**src/rtl/harness_cmd_sequencer_if.sv**
```systemverilog
// Command/response stream bundle for harness_cmd_sequencer.
//   cmd_data/cmd_valid/cmd_ready : byte command stream into the sequencer
//   rsp_data/rsp_valid/rsp_ready : 32-bit response word stream out of it
// master = host side, slave = sequencer side.
interface harness_cmd_sequencer_if;
  logic [7:0]  cmd_data;
  logic        cmd_valid;
  logic        cmd_ready;
  logic [31:0] rsp_data;
  logic        rsp_valid;
  logic        rsp_ready;

  modport master (
    output cmd_data, cmd_valid, rsp_ready,
    input  cmd_ready, rsp_data, rsp_valid
  );

  modport slave (
    input  cmd_data, cmd_valid, rsp_ready,
    output cmd_ready, rsp_data, rsp_valid
  );
endinterface

```
**src/rtl/harness_cmd_sequencer.sv**
```systemverilog
// Byte-command sequencer that owns a wrapped DUT's reset, clock enable and
// input vector, and returns the DUT output vector as 32-bit response words.
// Ports:
//   clk, rst_n   : clock, asynchronous active-low reset
//   cmd_rsp      : command byte stream in / response word stream out
//   dut_in_o     : DUT input vector (updated atomically after a full LOAD)
//   dut_rst_o    : DUT reset, active-high
//   dut_ce_o     : DUT clock enable
//   dut_out_i    : DUT output vector
//   done_o       : halt command received
//   err_o        : illegal command received, err_code_o holds the byte
// Optional feature macro STEP_COUNT_EN: adds step_count_o (count of dut_ce
// cycles) and appends it as the final word of every dump.
module harness_cmd_sequencer #(
  parameter int unsigned INPUT_BYTES  = 4,
  parameter int unsigned OUTPUT_WORDS = 2,
  parameter int unsigned STEP_CYCLES  = 1
) (
  input  logic                        clk,
  input  logic                        rst_n,
  harness_cmd_sequencer_if.slave      cmd_rsp,
  output logic [INPUT_BYTES*8-1:0]    dut_in_o,
  output logic                        dut_rst_o,
  output logic                        dut_ce_o,
  input  logic [OUTPUT_WORDS*32-1:0]  dut_out_i,
  output logic                        done_o,
  output logic                        err_o,
  output logic [7:0]                  err_code_o
`ifdef STEP_COUNT_EN
  ,
  output logic [31:0]                 step_count_o
`endif
);

  localparam int unsigned IN_W = INPUT_BYTES * 8;
`ifdef STEP_COUNT_EN
  localparam int unsigned RSP_WORDS = OUTPUT_WORDS + 1;
`else
  localparam int unsigned RSP_WORDS = OUTPUT_WORDS;
`endif
  localparam int unsigned SNAP_W     = RSP_WORDS * 32;
  localparam int unsigned LOAD_CNT_W = $clog2(INPUT_BYTES + 1);
  localparam int unsigned STEP_CNT_W = $clog2(STEP_CYCLES + 1);
  localparam int unsigned DUMP_CNT_W = $clog2(RSP_WORDS + 1);

  localparam logic [7:0] CMD_DUMP    = 8'h68;
  localparam logic [7:0] CMD_HALT    = 8'h69;
  localparam logic [7:0] CMD_RST_ON  = 8'h6A;
  localparam logic [7:0] CMD_RST_OFF = 8'h6B;
  localparam logic [7:0] CMD_STEP    = 8'h6C;
  localparam logic [7:0] CMD_LOAD    = 8'h6D;

  typedef enum logic [2:0] {
    ST_IDLE,
    ST_LOAD,
    ST_STEP,
    ST_DUMP,
    ST_HALT,
    ST_ERR
  } state_t;

  state_t                 state_q, state_d;
  logic [IN_W-1:0]        shadow_q, shadow_d;
  logic [LOAD_CNT_W-1:0]  load_cnt_q, load_cnt_d;
  logic [STEP_CNT_W-1:0]  step_cnt_q, step_cnt_d;
  logic [DUMP_CNT_W-1:0]  dump_cnt_q, dump_cnt_d;
  logic [SNAP_W-1:0]      snap_q, snap_d;
  logic [IN_W-1:0]        dut_in_q, dut_in_d;
  logic                   dut_rst_q, dut_rst_d;
  logic                   dut_ce_q, dut_ce_d;
  logic                   rsp_valid_q, rsp_valid_d;
  logic [31:0]            rsp_data_q, rsp_data_d;
  logic                   done_q, done_d;
  logic                   err_q, err_d;
  logic [7:0]             err_code_q, err_code_d;
`ifdef STEP_COUNT_EN
  logic [31:0]            step_count_q, step_count_d;
`endif

  logic                   cmd_ready_c;
  logic                   cmd_fire_c;
  logic                   rsp_fire_c;
  logic [IN_W+7:0]        load_cat_c;
  logic [IN_W-1:0]        load_shift_c;
  logic [SNAP_W-1:0]      snap_src_c;
  logic [SNAP_W-1:0]      snap_shift_c;

  // Ready is a pure function of state so the host sees it without a cycle of lag.
  assign cmd_ready_c = (state_q == ST_IDLE) || (state_q == ST_LOAD);
  assign cmd_fire_c  = cmd_rsp.cmd_valid && cmd_ready_c;
  assign rsp_fire_c  = rsp_valid_q && cmd_rsp.rsp_ready;

  // New byte enters at the top; after INPUT_BYTES bytes the first one sits in the LSBs.
  assign load_cat_c   = {cmd_rsp.cmd_data, shadow_q};
  assign load_shift_c = load_cat_c[IN_W+7:8];

`ifdef STEP_COUNT_EN
  assign snap_src_c = {step_count_q, dut_out_i};
`else
  assign snap_src_c = dut_out_i;
`endif
  // Dump walks the snapshot by shifting the next word into the low 32 bits.
  assign snap_shift_c = snap_q >> 32;

  // State and datapath registers.
  always_ff @(posedge clk or negedge rst_n) begin
    if (!rst_n) begin
      state_q      <= ST_IDLE;
      shadow_q     <= '0;
      load_cnt_q   <= '0;
      step_cnt_q   <= '0;
      dump_cnt_q   <= '0;
      snap_q       <= '0;
      dut_in_q     <= '0;
      dut_rst_q    <= 1'b1;
      dut_ce_q     <= 1'b0;
      rsp_valid_q  <= 1'b0;
      rsp_data_q   <= '0;
      done_q       <= 1'b0;
      err_q        <= 1'b0;
      err_code_q   <= '0;
`ifdef STEP_COUNT_EN
      step_count_q <= '0;
`endif
    end else begin
      state_q      <= state_d;
      shadow_q     <= shadow_d;
      load_cnt_q   <= load_cnt_d;
      step_cnt_q   <= step_cnt_d;
      dump_cnt_q   <= dump_cnt_d;
      snap_q       <= snap_d;
      dut_in_q     <= dut_in_d;
      dut_rst_q    <= dut_rst_d;
      dut_ce_q     <= dut_ce_d;
      rsp_valid_q  <= rsp_valid_d;
      rsp_data_q   <= rsp_data_d;
      done_q       <= done_d;
      err_q        <= err_d;
      err_code_q   <= err_code_d;
`ifdef STEP_COUNT_EN
      step_count_q <= step_count_d;
`endif
    end
  end

  // Next-state and registered-output decode.
  always_comb begin
    state_d     = state_q;
    shadow_d    = shadow_q;
    load_cnt_d  = load_cnt_q;
    step_cnt_d  = step_cnt_q;
    dump_cnt_d  = dump_cnt_q;
    snap_d      = snap_q;
    dut_in_d    = dut_in_q;
    dut_rst_d   = dut_rst_q;
    dut_ce_d    = 1'b0;
    rsp_valid_d = rsp_valid_q;
    rsp_data_d  = rsp_data_q;
    done_d      = done_q;
    err_d       = err_q;
    err_code_d  = err_code_q;
`ifdef STEP_COUNT_EN
    step_count_d = dut_ce_q ? step_count_q + 32'd1 : step_count_q;
`endif

    case (state_q)
      ST_IDLE: begin
        if (cmd_fire_c) begin
          case (cmd_rsp.cmd_data)
            CMD_DUMP: begin
              state_d     = ST_DUMP;
              snap_d      = snap_src_c;
              rsp_valid_d = 1'b1;
              rsp_data_d  = snap_src_c[31:0];
              dump_cnt_d  = '0;
            end
            CMD_HALT: begin
              state_d = ST_HALT;
              done_d  = 1'b1;
            end
            CMD_RST_ON: begin
              dut_rst_d = 1'b1;
`ifdef STEP_COUNT_EN
              step_count_d = '0;
`endif
            end
            CMD_RST_OFF: begin
              dut_rst_d = 1'b0;
            end
            CMD_STEP: begin
              state_d    = ST_STEP;
              dut_ce_d   = 1'b1;
              step_cnt_d = '0;
            end
            CMD_LOAD: begin
              state_d    = ST_LOAD;
              load_cnt_d = '0;
            end
            default: begin
              state_d    = ST_ERR;
              err_d      = 1'b1;
              err_code_d = cmd_rsp.cmd_data;
            end
          endcase
        end
      end

      ST_LOAD: begin
        if (cmd_fire_c) begin
          shadow_d = load_shift_c;
          if (load_cnt_q == LOAD_CNT_W'(INPUT_BYTES - 1)) begin
            dut_in_d   = load_shift_c;
            load_cnt_d = '0;
            state_d    = ST_IDLE;
          end else begin
            load_cnt_d = load_cnt_q + LOAD_CNT_W'(1);
          end
        end
      end

      // dut_ce_q is already high for this cycle; decide whether to keep it.
      ST_STEP: begin
        if (step_cnt_q == STEP_CNT_W'(STEP_CYCLES - 1)) begin
          step_cnt_d = '0;
          state_d    = ST_IDLE;
        end else begin
          dut_ce_d   = 1'b1;
          step_cnt_d = step_cnt_q + STEP_CNT_W'(1);
        end
      end

      ST_DUMP: begin
        if (rsp_fire_c) begin
          if (dump_cnt_q == DUMP_CNT_W'(RSP_WORDS - 1)) begin
            rsp_valid_d = 1'b0;
            dump_cnt_d  = '0;
            state_d     = ST_IDLE;
          end else begin
            dump_cnt_d = dump_cnt_q + DUMP_CNT_W'(1);
            snap_d     = snap_shift_c;
            rsp_data_d = snap_shift_c[31:0];
          end
        end
      end

      ST_HALT: ;
      ST_ERR:  ;
      default: state_d = ST_IDLE;
    endcase
  end

  assign cmd_rsp.cmd_ready = cmd_ready_c;
  assign cmd_rsp.rsp_valid = rsp_valid_q;
  assign cmd_rsp.rsp_data  = rsp_data_q;
  assign dut_in_o          = dut_in_q;
  assign dut_rst_o         = dut_rst_q;
  assign dut_ce_o          = dut_ce_q;
  assign done_o            = done_q;
  assign err_o             = err_q;
  assign err_code_o        = err_code_q;
`ifdef STEP_COUNT_EN
  assign step_count_o      = step_count_q;
`endif

endmodule
```
**src/flat_wrapper.sv**
```systemverilog
// flat-port wrapper written by rule: the top's interface ports become plain ports
module harness_cmd_sequencer_flat 
#(
  parameter int unsigned INPUT_BYTES  = 4,
  parameter int unsigned OUTPUT_WORDS = 2,
  parameter int unsigned STEP_CYCLES  = 1
)
  (clk, rst_n, dut_in_o, dut_rst_o, dut_ce_o, dut_out_i, done_o, err_o, err_code_o, cmd_rsp_cmd_data, cmd_rsp_cmd_valid, cmd_rsp_rsp_ready, cmd_rsp_cmd_ready, cmd_rsp_rsp_data, cmd_rsp_rsp_valid);
  harness_cmd_sequencer_if cmd_rsp_i ();
  input  logic clk;
  input  logic rst_n;
  output logic [INPUT_BYTES*8-1:0] dut_in_o;
  output logic dut_rst_o;
  output logic dut_ce_o;
  input  logic [OUTPUT_WORDS*32-1:0] dut_out_i;
  output logic done_o;
  output logic err_o;
  output logic [7:0] err_code_o;
  input wire logic [$bits(cmd_rsp_i.cmd_data)-1:0] cmd_rsp_cmd_data;
  input wire logic [$bits(cmd_rsp_i.cmd_valid)-1:0] cmd_rsp_cmd_valid;
  input wire logic [$bits(cmd_rsp_i.rsp_ready)-1:0] cmd_rsp_rsp_ready;
  output wire logic [$bits(cmd_rsp_i.cmd_ready)-1:0] cmd_rsp_cmd_ready;
  output wire logic [$bits(cmd_rsp_i.rsp_data)-1:0] cmd_rsp_rsp_data;
  output wire logic [$bits(cmd_rsp_i.rsp_valid)-1:0] cmd_rsp_rsp_valid;
  assign cmd_rsp_i.cmd_data = cmd_rsp_cmd_data;
  assign cmd_rsp_i.cmd_valid = cmd_rsp_cmd_valid;
  assign cmd_rsp_i.rsp_ready = cmd_rsp_rsp_ready;
  assign cmd_rsp_cmd_ready = cmd_rsp_i.cmd_ready;
  assign cmd_rsp_rsp_data = cmd_rsp_i.rsp_data;
  assign cmd_rsp_rsp_valid = cmd_rsp_i.rsp_valid;
  harness_cmd_sequencer #(.INPUT_BYTES(INPUT_BYTES), .OUTPUT_WORDS(OUTPUT_WORDS), .STEP_CYCLES(STEP_CYCLES)) u_core (.clk(clk), .rst_n(rst_n), .cmd_rsp(cmd_rsp_i), .dut_in_o(dut_in_o), .dut_rst_o(dut_rst_o), .dut_ce_o(dut_ce_o), .dut_out_i(dut_out_i), .done_o(done_o), .err_o(err_o), .err_code_o(err_code_o));
endmodule
```
**config.mk**
```make
export PLATFORM = ihp-sg13g2
export DESIGN_NAME = harness_cmd_sequencer_flat
export DESIGN_NICKNAME = d
export VERILOG_FILES = /design/src/rtl/harness_cmd_sequencer_if.sv /design/src/rtl/harness_cmd_sequencer.sv /design/src/flat_wrapper.sv
export SDC_FILE = /design/constraint.sdc
export NUM_CORES = 1
export LEC_CHECK = 0
export BUFFER_PORTS_ARGS = -buffer_cell sg13g2_buf_1
export CAP_MARGIN = 25
export CORE_MARGIN = 20
export CORE_UTILIZATION = 30
export DETAILED_ROUTE_END_ITERATION = 7
export PLACE_DENSITY = 0.5
export SLEW_MARGIN = 25
export SYNTH_ARGS = -nofsm -noshare
export SYNTH_HDL_FRONTEND = slang
export SYNTH_SLANG_ARGS = --single-unit
```
**constraint.sdc**
```tcl
create_clock -name clk -period 3.5 [get_ports clk]
set_clock_uncertainty 0.1 [all_clocks]
set_input_delay 0.175 -clock clk [delete_from_list [all_inputs] [get_ports clk]]
set_output_delay 0.175 -clock clk [all_outputs]
set_load 0.1 [all_outputs]
```
* Yosys cells after proc, flatten, opt, wreduce, memory -nomap -nowiden *
Cells that the tools add are included.

storage, ports and cells
  bits in registers = 182
  input bits = 76
  output and inout bits = 78
  logic and storage cells = 107

cells by class
  add/subtract/negate cells = 3
  equality and inequality tests = 24
  mux-type cells = 42
  bitwise operators = 2
  reductions and logical operators = 22

operator list
  cell                 number
  $mux 64              4
  $mux 32              4
  $pmux 64 s2          1
  $pmux 32 s2          1
  $eq 8x7->1 const B   6
  $mux 3               10
  $pmux 3 s5           2
  $reduce_and 3->1     5
  $ne 2x2->1 const B   7
  $mux 1               10
  $reduce_and 5->1     2
  $eq 3x2->1 const B   3
  $mux 2               4
  $ne 2x1->1 const B   4
  $pmux 1 s2           4
  $reduce_and 4->1     2
  $reduce_and 8->1     1
  $reduce_bool 2->1    4
  $eq 3x3->1 const B   2
  $pmux 3 s2           1
  $reduce_or 6->1      1
  $pmux 2 s2           1
  $reduce_or 2->1      2
  $add 3x1->3 const B  1
  9 further kinds      11

* Logic depth before layout (Yosys ltp) *
Gate-level depths: netlist of run 1.

  word-level depth = 5
  depth in mapped cells = 9
  mapped depth without buffers = 5

* Worst setup path before layout of run 1 *
Ideal clock, no wire load.

  path kind = register to register
  from = register u_core.rsp_valid_q (netlist: u_core.cmd_rsp.rsp_valid)
  to = register u_core.snap_q[13]
  setup time = 0.122 ns
  data arrival time = 1.169 ns
  data required time = 3.278 ns
  path slack = 2.109 ns
  cell stages (with the launch flop) = 8
  buffers on the path = 2
  clock period less this slack = 1.391 ns
  path through = dfrbpq_1 -> nand2_1 -> a22oi_1 -> nor2_1 -> a21oi_2 -> buf_8 -> buf_16 -> mux2_1

on the way
  cells in the longest elaborated chain, start to end = 3

ends and longest elaborated chain
  item                        RTL line                      source
  from (decl)                 harness_cmd_sequencer.sv:71   logic rsp_valid_q, rsp_valid_d;
  from (signal assigned)      harness_cmd_sequencer.sv:135  rsp_valid_q <= rsp_valid_d;
  $logic_and 1x1->1           harness_cmd_sequencer.sv:91   assign rsp_fire_c = rsp_valid_q && cmd_rsp.rsp_ready;
  $ne 2x1->1 (no line)        --
  $reduce_and 5->1 (no line)  --
  to (signal assigned)        harness_cmd_sequencer.sv:131  snap_q <= snap_d;
  to (decl)                   harness_cmd_sequencer.sv:67   logic [SNAP_W-1:0] snap_q, snap_d;

Every way passes these cells.
A chain may end at the register's enable or synchronous reset.

* Worst setup path in the final report of run 1 *
  from = input cmd_rsp_cmd_data[4]
  to = register u_core.snap_q[21]

on the way
  cells in the longest elaborated chain, start to end = 3

ends and longest elaborated chain
  item                        RTL line                      source
  from (decl)                 flat_wrapper.sv:19            input wire logic [$bits(cmd_rsp_i.cmd_data)-1:0] cmd_rsp_cmd_data;
  $eq 8x7->1                  harness_cmd_sequencer.sv:169  case (cmd_rsp.cmd_data)
  $ne 2x2->1 (no line)        --
  $reduce_and 5->1 (no line)  --

Every way passes these cells.

==> results of run 1 <==
==> timing repair <==
item                      in CTS  in global routing
gates resized for setup        0                  0
hold endpoints to repair      79                  5
hold buffers                  66                  3
==> per-layer routing <==
layer	up-vias	wire length, um	global-route usage
Metal1	2490	-	-
Metal2	2155	13400	0.145
Metal3	51	11000	0.0958
Metal4	2	212	0
Metal5	-	3	0
==> cells by family (layout without fill, tap and decap cells) <==
group	after synthesis	after routing	synth area share
buf+inv	106	384	0.0946
compound gates	85	85	0.0674
flops	141	141	0.594
xor+xnor	1	1	0.00125
simple gates	120	120	0.0902
mux	97	97	0.152
==> worst max-delay path, delay by kind of cell <==
| family | cells | cell delay (ns) |
|---|---|---|
| multiplexers | 1 | 0.19 |
| buffers and inverters | 5 | 1.12 |
| AND/OR/NAND/NOR | 3 | 0.52 |
| AO/OA/AOI/OAI | 1 | 0.15 |
==> synthesized netlist by cell type, drive strengths merged <==
master    n  area, um2
dfrbpq  141       6910
or2       2       18.1
inv      38        207
nand2    47        348
nor4      3       32.7
buf      68        893
a21oi     7       68.9
a22oi     2       21.7
nand3    36        327
and2      5       45.4
nand4     2       21.8
or3       2       25.4
nor2      6       43.5
nor3      6       76.2
nor2b     3       34.5
o21ai    75        680
mux2     97       1770
nand3b    1       12.7
nand2b    7       63.5
a21o      1       12.7
xor2      1       14.5
==> per-stage QoR <==
stage                     setup WS [ns]  power [W]   util  cells
final                              1.50    0.00636  0.396    828
after global routing               1.27    0.00661  0.396    828
after CTS                          1.48    0.00642  0.395    825
after detailed placement           1.46    0.00439  0.325    697
after global placement             1.51    0.00438  0.325    697
after floorplan                    2.11    0.00412      -    550
==> report_power, final <==
group | switching [W] | internal, W
Sequential | 0.000155 | 0.00271
Clock | 0.000596 | 0.00137
Combinational | 0.00111 | 0.000424
Total | 0.00186 | 0.00450
==> flip-flops by register name (all words and copies together), names as in the netlist <==
name and count:
u_core.dut_rst_o 1, u_core.state_q 3, u_core.load_cnt_q 3, u_core.dut_in_o 32, u_core.err_code_o 8, u_core.dut_ce_o 1
u_core.snap_q 64, u_core.shadow_q 24, u_core.err_o 1, u_core.dump_cnt_q 2, u_core.done_o 1, u_core.cmd_rsp.rsp_valid 1
==> worst paths after layout <==
check	slack (ns)	endpoint	depth (start not counted)
worst max-delay path	1.50	u_core.snap_q[21]$_DFFE_PN0P_	10
worst min register to register	0.17	u_core.dump_cnt_q[1]$_DFFE_PN0P_	1
min in group asynchronous	0.32	u_core.err_code_o[2]$_DFFE_PN0P_	2
worst max register to register	1.50	u_core.snap_q[21]$_DFFE_PN0P_	9
max in group asynchronous	1.95	u_core.snap_q[23]$_DFFE_PN0P_	6
worst min-delay path	0.02	u_core.snap_q[27]$_DFFE_PN0P_	4
==> area by class of cell <==
type | count | area share
multi-input cells | 303 | 0.241
inverters | 38 | 0.0138
clock inverters | 13 | 0.00472
repair buffers | 284 | 0.179
clock buffers | 49 | 0.100
flip-flops and latches | 141 | 0.461
==> flow_summary.ini, run 1 <==
[critical_path]
critical_path.reg2reg.startpoint = u_core.state_q[2]$_DFFE_PN0P_
timing.critical_path.from_type = primary input
most_common_cell_type_on_the_critical_path = sg13g2_buf_1
setup.worst_path.class = primary input to flop
crit_start = cmd_rsp_cmd_data[4]
crit_chain = dlygate4sd3_1 -> buf_1 -> nand3b_1 -> nor3_2 -> nand2_2 -> a21oi_2 -> buf_1 -> buf_1 -> buf_1 -> mux2_1
required_ns = 3.65
critPathCaptureType = flop
critical_path_arrival_ns = 2.15
critical-path-max-stage-delay_ns = 0.36
path_max_fanout = 8
crit_path_top_delay_cell = sg13g2_dlygate4sd3_1

[place]
dp_hpwl_mm = 18.6
placement.io_buffers = 153
dpl-instance-area_um2 = 12300
finalWeightedCongestion = 0.507

[sta]
worst-slew-pin-transition_ns = 0.474
timing_hold_violations_final = 0
number_of_max_fanout_violations_in_the_final_report = 1
timing.max_slew.rel_slack = 0.811
grt_setup_unrepaired = no
timing.final.crit_share = 0.573
slew_viol_final = 0
setup_violations = 0
fin_tns_setup_ns = 0
fin_hold_ws_ns = 0.0165
clock_period_minus_final_worst_setup_slack_ns = 2.00
max_clock_freq_ghz = 0.499

[synth]
synthesis.yosys.warnings = 1
proportion_of_synthesized_chip_area_in_sequential_cells = 0.594
post_synth_instance_area_um2 = 11600
postSynthAreaPerCell_um2 = 21.1
synth_fp_nets = 626
post_synth_inst_count = 550
synth.ff_latch_count = 141
synth_cell_type_count = 30

[die]
die_width_um = 237
placeableCoreArea_um2 = 37800
die_area_um2 = 56100
top_level_ports = 154
placementRows = 51
count_of_inserted_tapcells = 0
die-height_um = 237
initial_core_util = 0.307

[grt]
grt_util_all_layers = 0.0589
grt_pass1_vias = 5184
grt_first_pass_wirelength_mm = 37.4
grt_start_max_net_pins = 17
grt.overflow.total = 0
grt_antenna_before_repair = 0

[route]
drt-wirelength-per-cell_um = 29.8
drt_wl_total_mm = 24.6
avgViaCountPerCell = 5.67
drtIter0Drc = 213
detailroute.via_count = 4698
detailedRoute.firstPassIterationCount = 5
antenna_nets_post_route = 0
post-route-drc-count = 0

[status]
outcome = complete, but fails checks
violations_in_the_final_reports = max-fanout violations

[clock_network]
cts_inserted_buffers = 49
cts_htree_levels = 5
ctsRootBufferMaster = sg13g2_buf_8
worst_skew_pair.late_latency_ns = 0.38
cts_tree = done
cts.path.max_buffers = 3
cts_num_sinks = 141
cts.clk_slew.worst_paths_ns = 0.03
postCtsSetupBuffers = 0

[cells_and_area]
final_common_cell = sg13g2_buf_1
final_layout_size_suffix_gt1_frac = 0.0773
seq_area_um2 = 6910
area_delta_synth_final_pct = 29.0
layout_common_cells = 215 x sg13g2_buf_1, 141 x sg13g2_dfrbpq_1, 90 x sg13g2_mux2_1
final_instance_area_um2 = 15000
number_of_nets_in_the_layout = 893
fillers = 2316
area_used_by_multi_input_combinational_logic_um2 = 3620
insertedDiodeCount = 0

[power_and_ir_drop]
power.leakage_nw = 1530
worst_ir_drop_vdd_v = 0.00868
powerDensity_nw_per_um2 = 424

[job]
number_of_maximum_capacitance_constraint_violations = 0

[worst_hold_path]
path_category_of_the_worst_min_delay_check = primary input to flop
hold_path_startpoint = dut_out_i[27]
Power figures use the tool's default switching activity.
==> inputs of run 2 (changes only) <==
==> constraint.sdc (replaced) <==
create_clock -name clk -period 1.9 [get_ports clk]
set_clock_uncertainty 0.1 [all_clocks]
set_input_delay 0.095 -clock clk [delete_from_list [all_inputs] [get_ports clk]]
set_output_delay 0.095 -clock clk [all_outputs]
set_load 0.1 [all_outputs]
==> flow_summary.ini, run 2 (same netlist as run 1, synthesis figures left out) <==
[clock_network]
postCtsSetupBuffers = 0
cts_inserted_buffers = 49
ctsRootBufferMaster = sg13g2_buf_8
cts_num_sinks = 141
holdBufCountCts = 73
post_cts_resized = 0
worst_skew_pair.late_latency_ns = 0.37
cts.clk_slew.worst_paths_ns = 0.02
cts.path.max_buffers = 3
cts_htree_levels = 5
cts_tree = done

[cells_and_area]
largest_register_ff_count = 64
layout_common_cells = 213 x sg13g2_buf_1, 141 x sg13g2_dfrbpq_1, 90 x sg13g2_mux2_1
number_of_nets_in_the_layout = 913
fin_cells = 848
final_common_cell = sg13g2_buf_1
registers.top_by_ff_count = u_core.snap_q
insertedDiodeCount = 0
fin_util = 0.405
final_layout_size_suffix_gt1_frac = 0.0967
fillers = 2298
area_delta_synth_final_pct = 31.8

[critical_path]
setup.worst_path.class = primary input to flop
critPathCaptureType = flop
required_ns = 2.05
critical_path_arrival_ns = 1.77
timing.critical_path.from_type = primary input
worstRegToRegCells = 7
path_max_fanout = 8

[grt]
grt_first_pass_wirelength_mm = 37.6
grt.overflow.total = 0
grt_pass1_vias = 5330
grt_util_all_layers = 0.0586
grt_antenna_before_repair = 0
grt_start_max_net_pins = 17

[status]
violations_in_the_final_reports = max-fanout violations
outcome = complete, but fails checks

[power_and_ir_drop]
cellInternalPower_w = 0.00832
clk_network_pwr_share = 0.306
power_frac_seq = 0.452
power.share.switching = 0.290
total_switching_power_w = 0.00340
powerDensity_nw_per_um2 = 765
worst_ir_drop_vdd_v = 0.00582
share_comb_of_total_power = 0.242
power.leakage_nw = 1530

[sta]
max_clock_freq_ghz = 0.615
grt_setup_unrepaired = no
setup_violations = 0
timing.max_slew.rel_slack = 0.825
worst-slew-pin-transition_ns = 0.440
number_of_max_fanout_violations_in_the_final_report = 1
timing_hold_violations_final = 0
slew_viol_final = 0
fin_tns_setup_ns = 0
clock_period_minus_final_worst_setup_slack_ns = 1.63
timing.final.crit_share = 0.856

[die]
die_area_um2 = 56100
count_of_inserted_tapcells = 0
top_level_ports = 154
initial_core_util = 0.307
die_width_um = 237
die-height_um = 237
placementRows = 51
placeableCoreArea_um2 = 37800

[route]
dr_wl_metal3_mm = 11.1
drtIter0Drc = 232
antenna_nets_post_route = 0
metal4_wirelength_um = 145
post-route-drc-count = 0
drt_wl_total_mm = 24.4
metal2_length_mm = 13.1
detailedRoute.firstPassIterationCount = 4
detailroute.via_count = 4747
avgViaCountPerCell = 5.60
drt-wirelength-per-cell_um = 28.7

[job]
number_of_maximum_capacitance_constraint_violations = 0

[place]
dp_hpwl_mm = 18.6
finalWeightedCongestion = 0.505
post-place-cells = 713
placement.io_buffers = 153

[worst_hold_path]
path_category_of_the_worst_min_delay_check = primary input to async pin
-- run 2: changes by cell type in the layout (fill, tap and decap cells not counted) --
cell	before	now
sg13g2_buf_1	215	213
sg13g2_dlygate4sd3_1	69	73
sg13g2_buf_4	0	4
sg13g2_buf_2	0	8
sg13g2_buf_8	33	39
-- run 2: area by class of cell --
type | instances | area [um2] | share of cell area
Sequential cell | 141 | 6910 | 0.451
Timing Repair Buffer | 304 | 3010 | 0.196
Multi-Input combinational cell | 303 | 3620 | 0.236
Clock inverter | 13 | 70.8 | 0.00462
Inverter | 38 | 207 | 0.0135
Clock buffer | 49 | 1500 | 0.0982
-- run 2: per-layer routing --
layer | track usage | share of wire
Metal2 | 0.141 | 0.54
Metal3 | 0.0972 | 0.46
Metal4 | 0.000704 | 0.0060
Metal5 | 0 | 0
-- run 2: worst max-delay path, stage by stage --
cell and delay, ns:
sg13g2_dlygate4sd3_1 0.36, sg13g2_buf_1 0.10, sg13g2_nand3b_1 0.20, sg13g2_nor3_2 0.22, sg13g2_nand2_2 0.09, sg13g2_a21oi_2 0.13
sg13g2_buf_1 0.24, sg13g2_buf_1 0.17, sg13g2_mux2_1 0.17
-- run 2: worst paths after layout --
| path | from | end | slack (ns) |
|---|---|---|---|
| min in group clk | cmd_rsp_rsp_ready | u_core.dump_cnt_q[0]$_DFFE_PN0P_ | 0.13 |
| max in group asynchronous | rst_n | u_core.snap_q[28]$_DFFE_PN0P_ | 1.05 |
| setup / recovery | cmd_rsp_cmd_data[4] | u_core.snap_q[28]$_DFFE_PN0P_ | 0.27 |
| hold reg to reg | u_core.dump_cnt_q[1]$_DFFE_PN0P_ | u_core.dump_cnt_q[1]$_DFFE_PN0P_ | 0.18 |
| setup reg to reg | u_core.state_q[0]$_DFFE_PN0P_ | u_core.snap_q[28]$_DFFE_PN0P_ | 0.29 |
| hold / removal | rst_n | u_core.err_code_o[3]$_DFFE_PN0P_ | 0.12 |
-- run 2: stage by stage --
step                setup slack, ns  hold slack, ns  cell area, um2  total power [W]
CTS                           0.249           0.121           15300           0.0119
global placement              0.305           0.162           12600          0.00811
floorplan                     0.509          0.0920           11600          0.00759
detailed placement            0.245           0.168           12600          0.00813
global route                  0.140           0.123           15300           0.0122
finish                        0.273           0.123           15300           0.0117
-- run 2: power by group through the flow --
| stage | Sequential, W | Clock [W] | Combinational (W) |
|---|---|---|---|
| CTS | 0.00532 | 0.00365 | 0.00288 |
| global route | 0.00538 | 0.00379 | 0.00300 |
| global placement | 0.00533 | 0 | 0.00277 |
| detailed placement | 0.00535 | 0 | 0.00278 |
| floorplan | 0.00648 | 0 | 0.00111 |
| finish | 0.00530 | 0.00359 | 0.00284 |
==> inputs of run 3 (changes only) <==
--- a/config.mk
+++ b/config.mk
@@ -5,12 +5,13 @@
 export SDC_FILE = /design/constraint.sdc
 export NUM_CORES = 1
 export LEC_CHECK = 0
+export ABC_AREA = 1
 export BUFFER_PORTS_ARGS = -buffer_cell sg13g2_buf_1
 export CAP_MARGIN = 25
 export CORE_MARGIN = 20
 export CORE_UTILIZATION = 30
 export DETAILED_ROUTE_END_ITERATION = 7
-export PLACE_DENSITY = 0.5
+export PLACE_DENSITY = 0.49
 export SLEW_MARGIN = 25
 export SYNTH_ARGS = -nofsm -noshare
 export SYNTH_HDL_FRONTEND = slang
==> flow_summary.ini, run 3 <==
[synth]
postSynthAreaPerCell_um2 = 15.6
netlist.top_cell.by_area = sg13g2_dfrbpq_1
synth_top_area_frac = 0.573
post_synth_instance_area_um2 = 12100
synth_cell_type_count = 24
synth_fp_nets = 848
synth_top_cells_by_area = sg13g2_dfrbpq_1 57%, sg13g2_nand2_1 15%, sg13g2_o21ai_1 7.4%, sg13g2_nand4_1 5.9%, sg13g2_inv_1 3.5%
yosys.cell_count.top_type = sg13g2_nand2_1
synthesis.yosys.warnings = 1
synth_top_flop_cell = sg13g2_dfrbpq_1
synth_common_cells = 254 x sg13g2_nand2_1, 141 x sg13g2_dfrbpq_1, 98 x sg13g2_o21ai_1
proportion_of_synthesized_chip_area_in_sequential_cells = 0.573
post_synth_inst_count = 772
synth.ff_latch_count = 141

[power_and_ir_drop]
power.leakage_nw = 1560
fin_total_pwr_w = 0.0116
worst_ir_drop_vdd_v = 0.0388
powerDensity_nw_per_um2 = 729

[worst_hold_path]
hold_depth = 6
hold_path_startpoint = cmd_rsp_rsp_ready
path_category_of_the_worst_min_delay_check = primary input to flop
min_delay_worst_endpoint = u_core.dump_cnt_q[1]$_DFFE_PN0P_

[cells_and_area]
area_delta_synth_final_pct = 32.3
layout_common_cells = 254 x sg13g2_nand2_1, 242 x sg13g2_buf_1, 141 x sg13g2_dfrbpq_1
fillers = 2486
number_of_nets_in_the_layout = 1146
final_layout_size_suffix_gt1_frac = 0.0685
largest_register_ff_count = 64
fin_util = 0.405
fin_cells = 1081
registers.top_by_ff_count = u_core.snap_q
final_common_cell = sg13g2_nand2_1
insertedDiodeCount = 0

[route]
drtIter0Drc = 271
top_layer = Metal4
post-route-drc-count = 0
detailedRoute.firstPassIterationCount = 4
drt_wl_total_mm = 29.1
drt-wirelength-per-cell_um = 26.9
dr_wl_metal3_mm = 13.7
metal4_wirelength_um = 565
antenna_nets_post_route = 0
detailroute.via_count = 5986
avgViaCountPerCell = 5.54
metal2_length_mm = 14.8

[place]
post-place-cells = 945
dp_hpwl_mm = 22.5
finalWeightedCongestion = 0.513
placement.io_buffers = 153

[die]
placementRows = 52
die_area_um2 = 57800
initial_core_util = 0.306
top_level_ports = 154
placeableCoreArea_um2 = 39300
count_of_inserted_tapcells = 0
die_width_um = 240
die-height_um = 240

[critical_path]
critical_path.reg2reg.startpoint = u_core.state_q[1]$_DFFE_PN0P_
r2r_setup_slack_ns = 0.16
required_ns = 2.05
reg2reg_to = u_core.snap_q[11]$_DFFE_PN0P_
setup.worst_path.class = flop to flop
worstRegToRegCells = 10
critical_path_arrival_ns = 1.89
critPathCaptureType = flop
path_max_fanout = 8
timing.critical_path.from_type = flop

[grt]
grt.overflow.total = 0
grt_first_pass_wirelength_mm = 44.2
grt_antenna_before_repair = 0
grt_util_all_layers = 0.0673
grt_start_max_net_pins = 17
grt_pass1_vias = 6369

[clock_network]
cts_htree_levels = 5
ctsRootBufferMaster = sg13g2_buf_8
postCtsSetupBuffers = 0
cts_num_sinks = 141
cts_tree = done
post_cts_resized = 0
cts.clk_slew.worst_paths_ns = 0.03
cts_inserted_buffers = 49
holdBufCountCts = 74
worst_skew_pair.late_latency_ns = 0.37
cts.path.max_buffers = 3

[sta]
timing.final.crit_share = 0.915
fin_tns_setup_ns = 0
max_clock_freq_ghz = 0.575
slew_viol_final = 0
fin_hold_ws_ns = 0.0575
timing_hold_violations_final = 0
number_of_max_fanout_violations_in_the_final_report = 1
timing.max_slew.rel_slack = 0.813
setup_violations = 0
grt_setup_unrepaired = no
worst-slew-pin-transition_ns = 0.468
clock_period_minus_final_worst_setup_slack_ns = 1.74

[status]
violations_in_the_final_reports = max-fanout violations
outcome = complete, but fails checks

[job]
number_of_maximum_capacitance_constraint_violations = 0
## run 3: changes by cell type in the layout (fill, tap and decap cells not counted), sizes merged, moves of 23 or more
cell,before,now
nand2,47,258
nand3,36,8
mux2,97,0
o21ai,75,98
buf,280,304
nand4,2,65
inv,51,95
## run 3: per-layer routing
| metal | vias to the layer above | track usage |
|---|---|---|
| Metal1 | 3187 | - |
| Metal2 | 2711 | 0.157 |
| Metal3 | 88 | 0.116 |
| Metal4 | 0 | 0 |
| Metal5 | - | 0 |
## run 3: worst max-delay path, stage by stage, from the launching register on
cell and delay (ns):
sg13g2_dfrbpq_1 0.23, sg13g2_nand2_1 0.08, sg13g2_nor2_1 0.16, sg13g2_buf_2 0.17
sg13g2_buf_1 0.16, sg13g2_buf_1 0.18, sg13g2_buf_1 0.19, sg13g2_nand2_1 0.08
sg13g2_o21ai_1 0.05, sg13g2_nand4_1 0.15, sg13g2_nand2_1 0.06
## run 3: cells by family after synthesis
| family | count (synthesis) | synth area share |
|---|---|---|
| buf+inv | 164 | 0.103 |
| flops | 141 | 0.573 |
| simple gates | 359 | 0.242 |
| xor+xnor | 1 | 0.00120 |
| compound gates | 107 | 0.0807 |
## run 3: layout make-up
class                      count  area [um2]  share of cell area
sequential                   141        6910               0.433
timing repair buffer         329        3100               0.195
multi-input combinational    467        3900               0.245
inverter                      82         459              0.0288
clock inverter                13        70.8             0.00444
clock buffer                  49        1500              0.0943
## run 3: worst max-delay path by stage
stage	start	endpoint
after global placement	u_core.state_q[1]$_DFFE_PN0P_	u_core.snap_q[29]$_DFFE_PN0P_
after floorplan	u_core.state_q[2]$_DFFE_PN0P_	u_core.dut_in_o[26]$_DFFE_PN0P_
after detailed placement	u_core.state_q[1]$_DFFE_PN0P_	u_core.snap_q[11]$_DFFE_PN0P_
after CTS	u_core.state_q[1]$_DFFE_PN0P_	u_core.snap_q[11]$_DFFE_PN0P_
after global routing	u_core.state_q[1]$_DFFE_PN0P_	u_core.snap_q[26]$_DFFE_PN0P_
final	u_core.state_q[1]$_DFFE_PN0P_	u_core.snap_q[11]$_DFFE_PN0P_
## run 3: power breakdown
part / switching, W / internal (W) / total (W)
clock network: 0.00110 / 0.00251 / 0.00362
registers: 0.000236 / 0.00506 / 0.00530
logic: 0.00214 / 0.000562 / 0.00270
total: 0.00348 / 0.00814 / 0.0116
## run 3: metrics by stage
step | area (um2) | worst slack (ns)
floorplan | 12100 | 0.123
global placement | 13200 | 0.243
detailed placement | 13200 | 0.198
CTS | 15900 | 0.180
global route | 15900 | 0.0241
finish | 15900 | 0.162
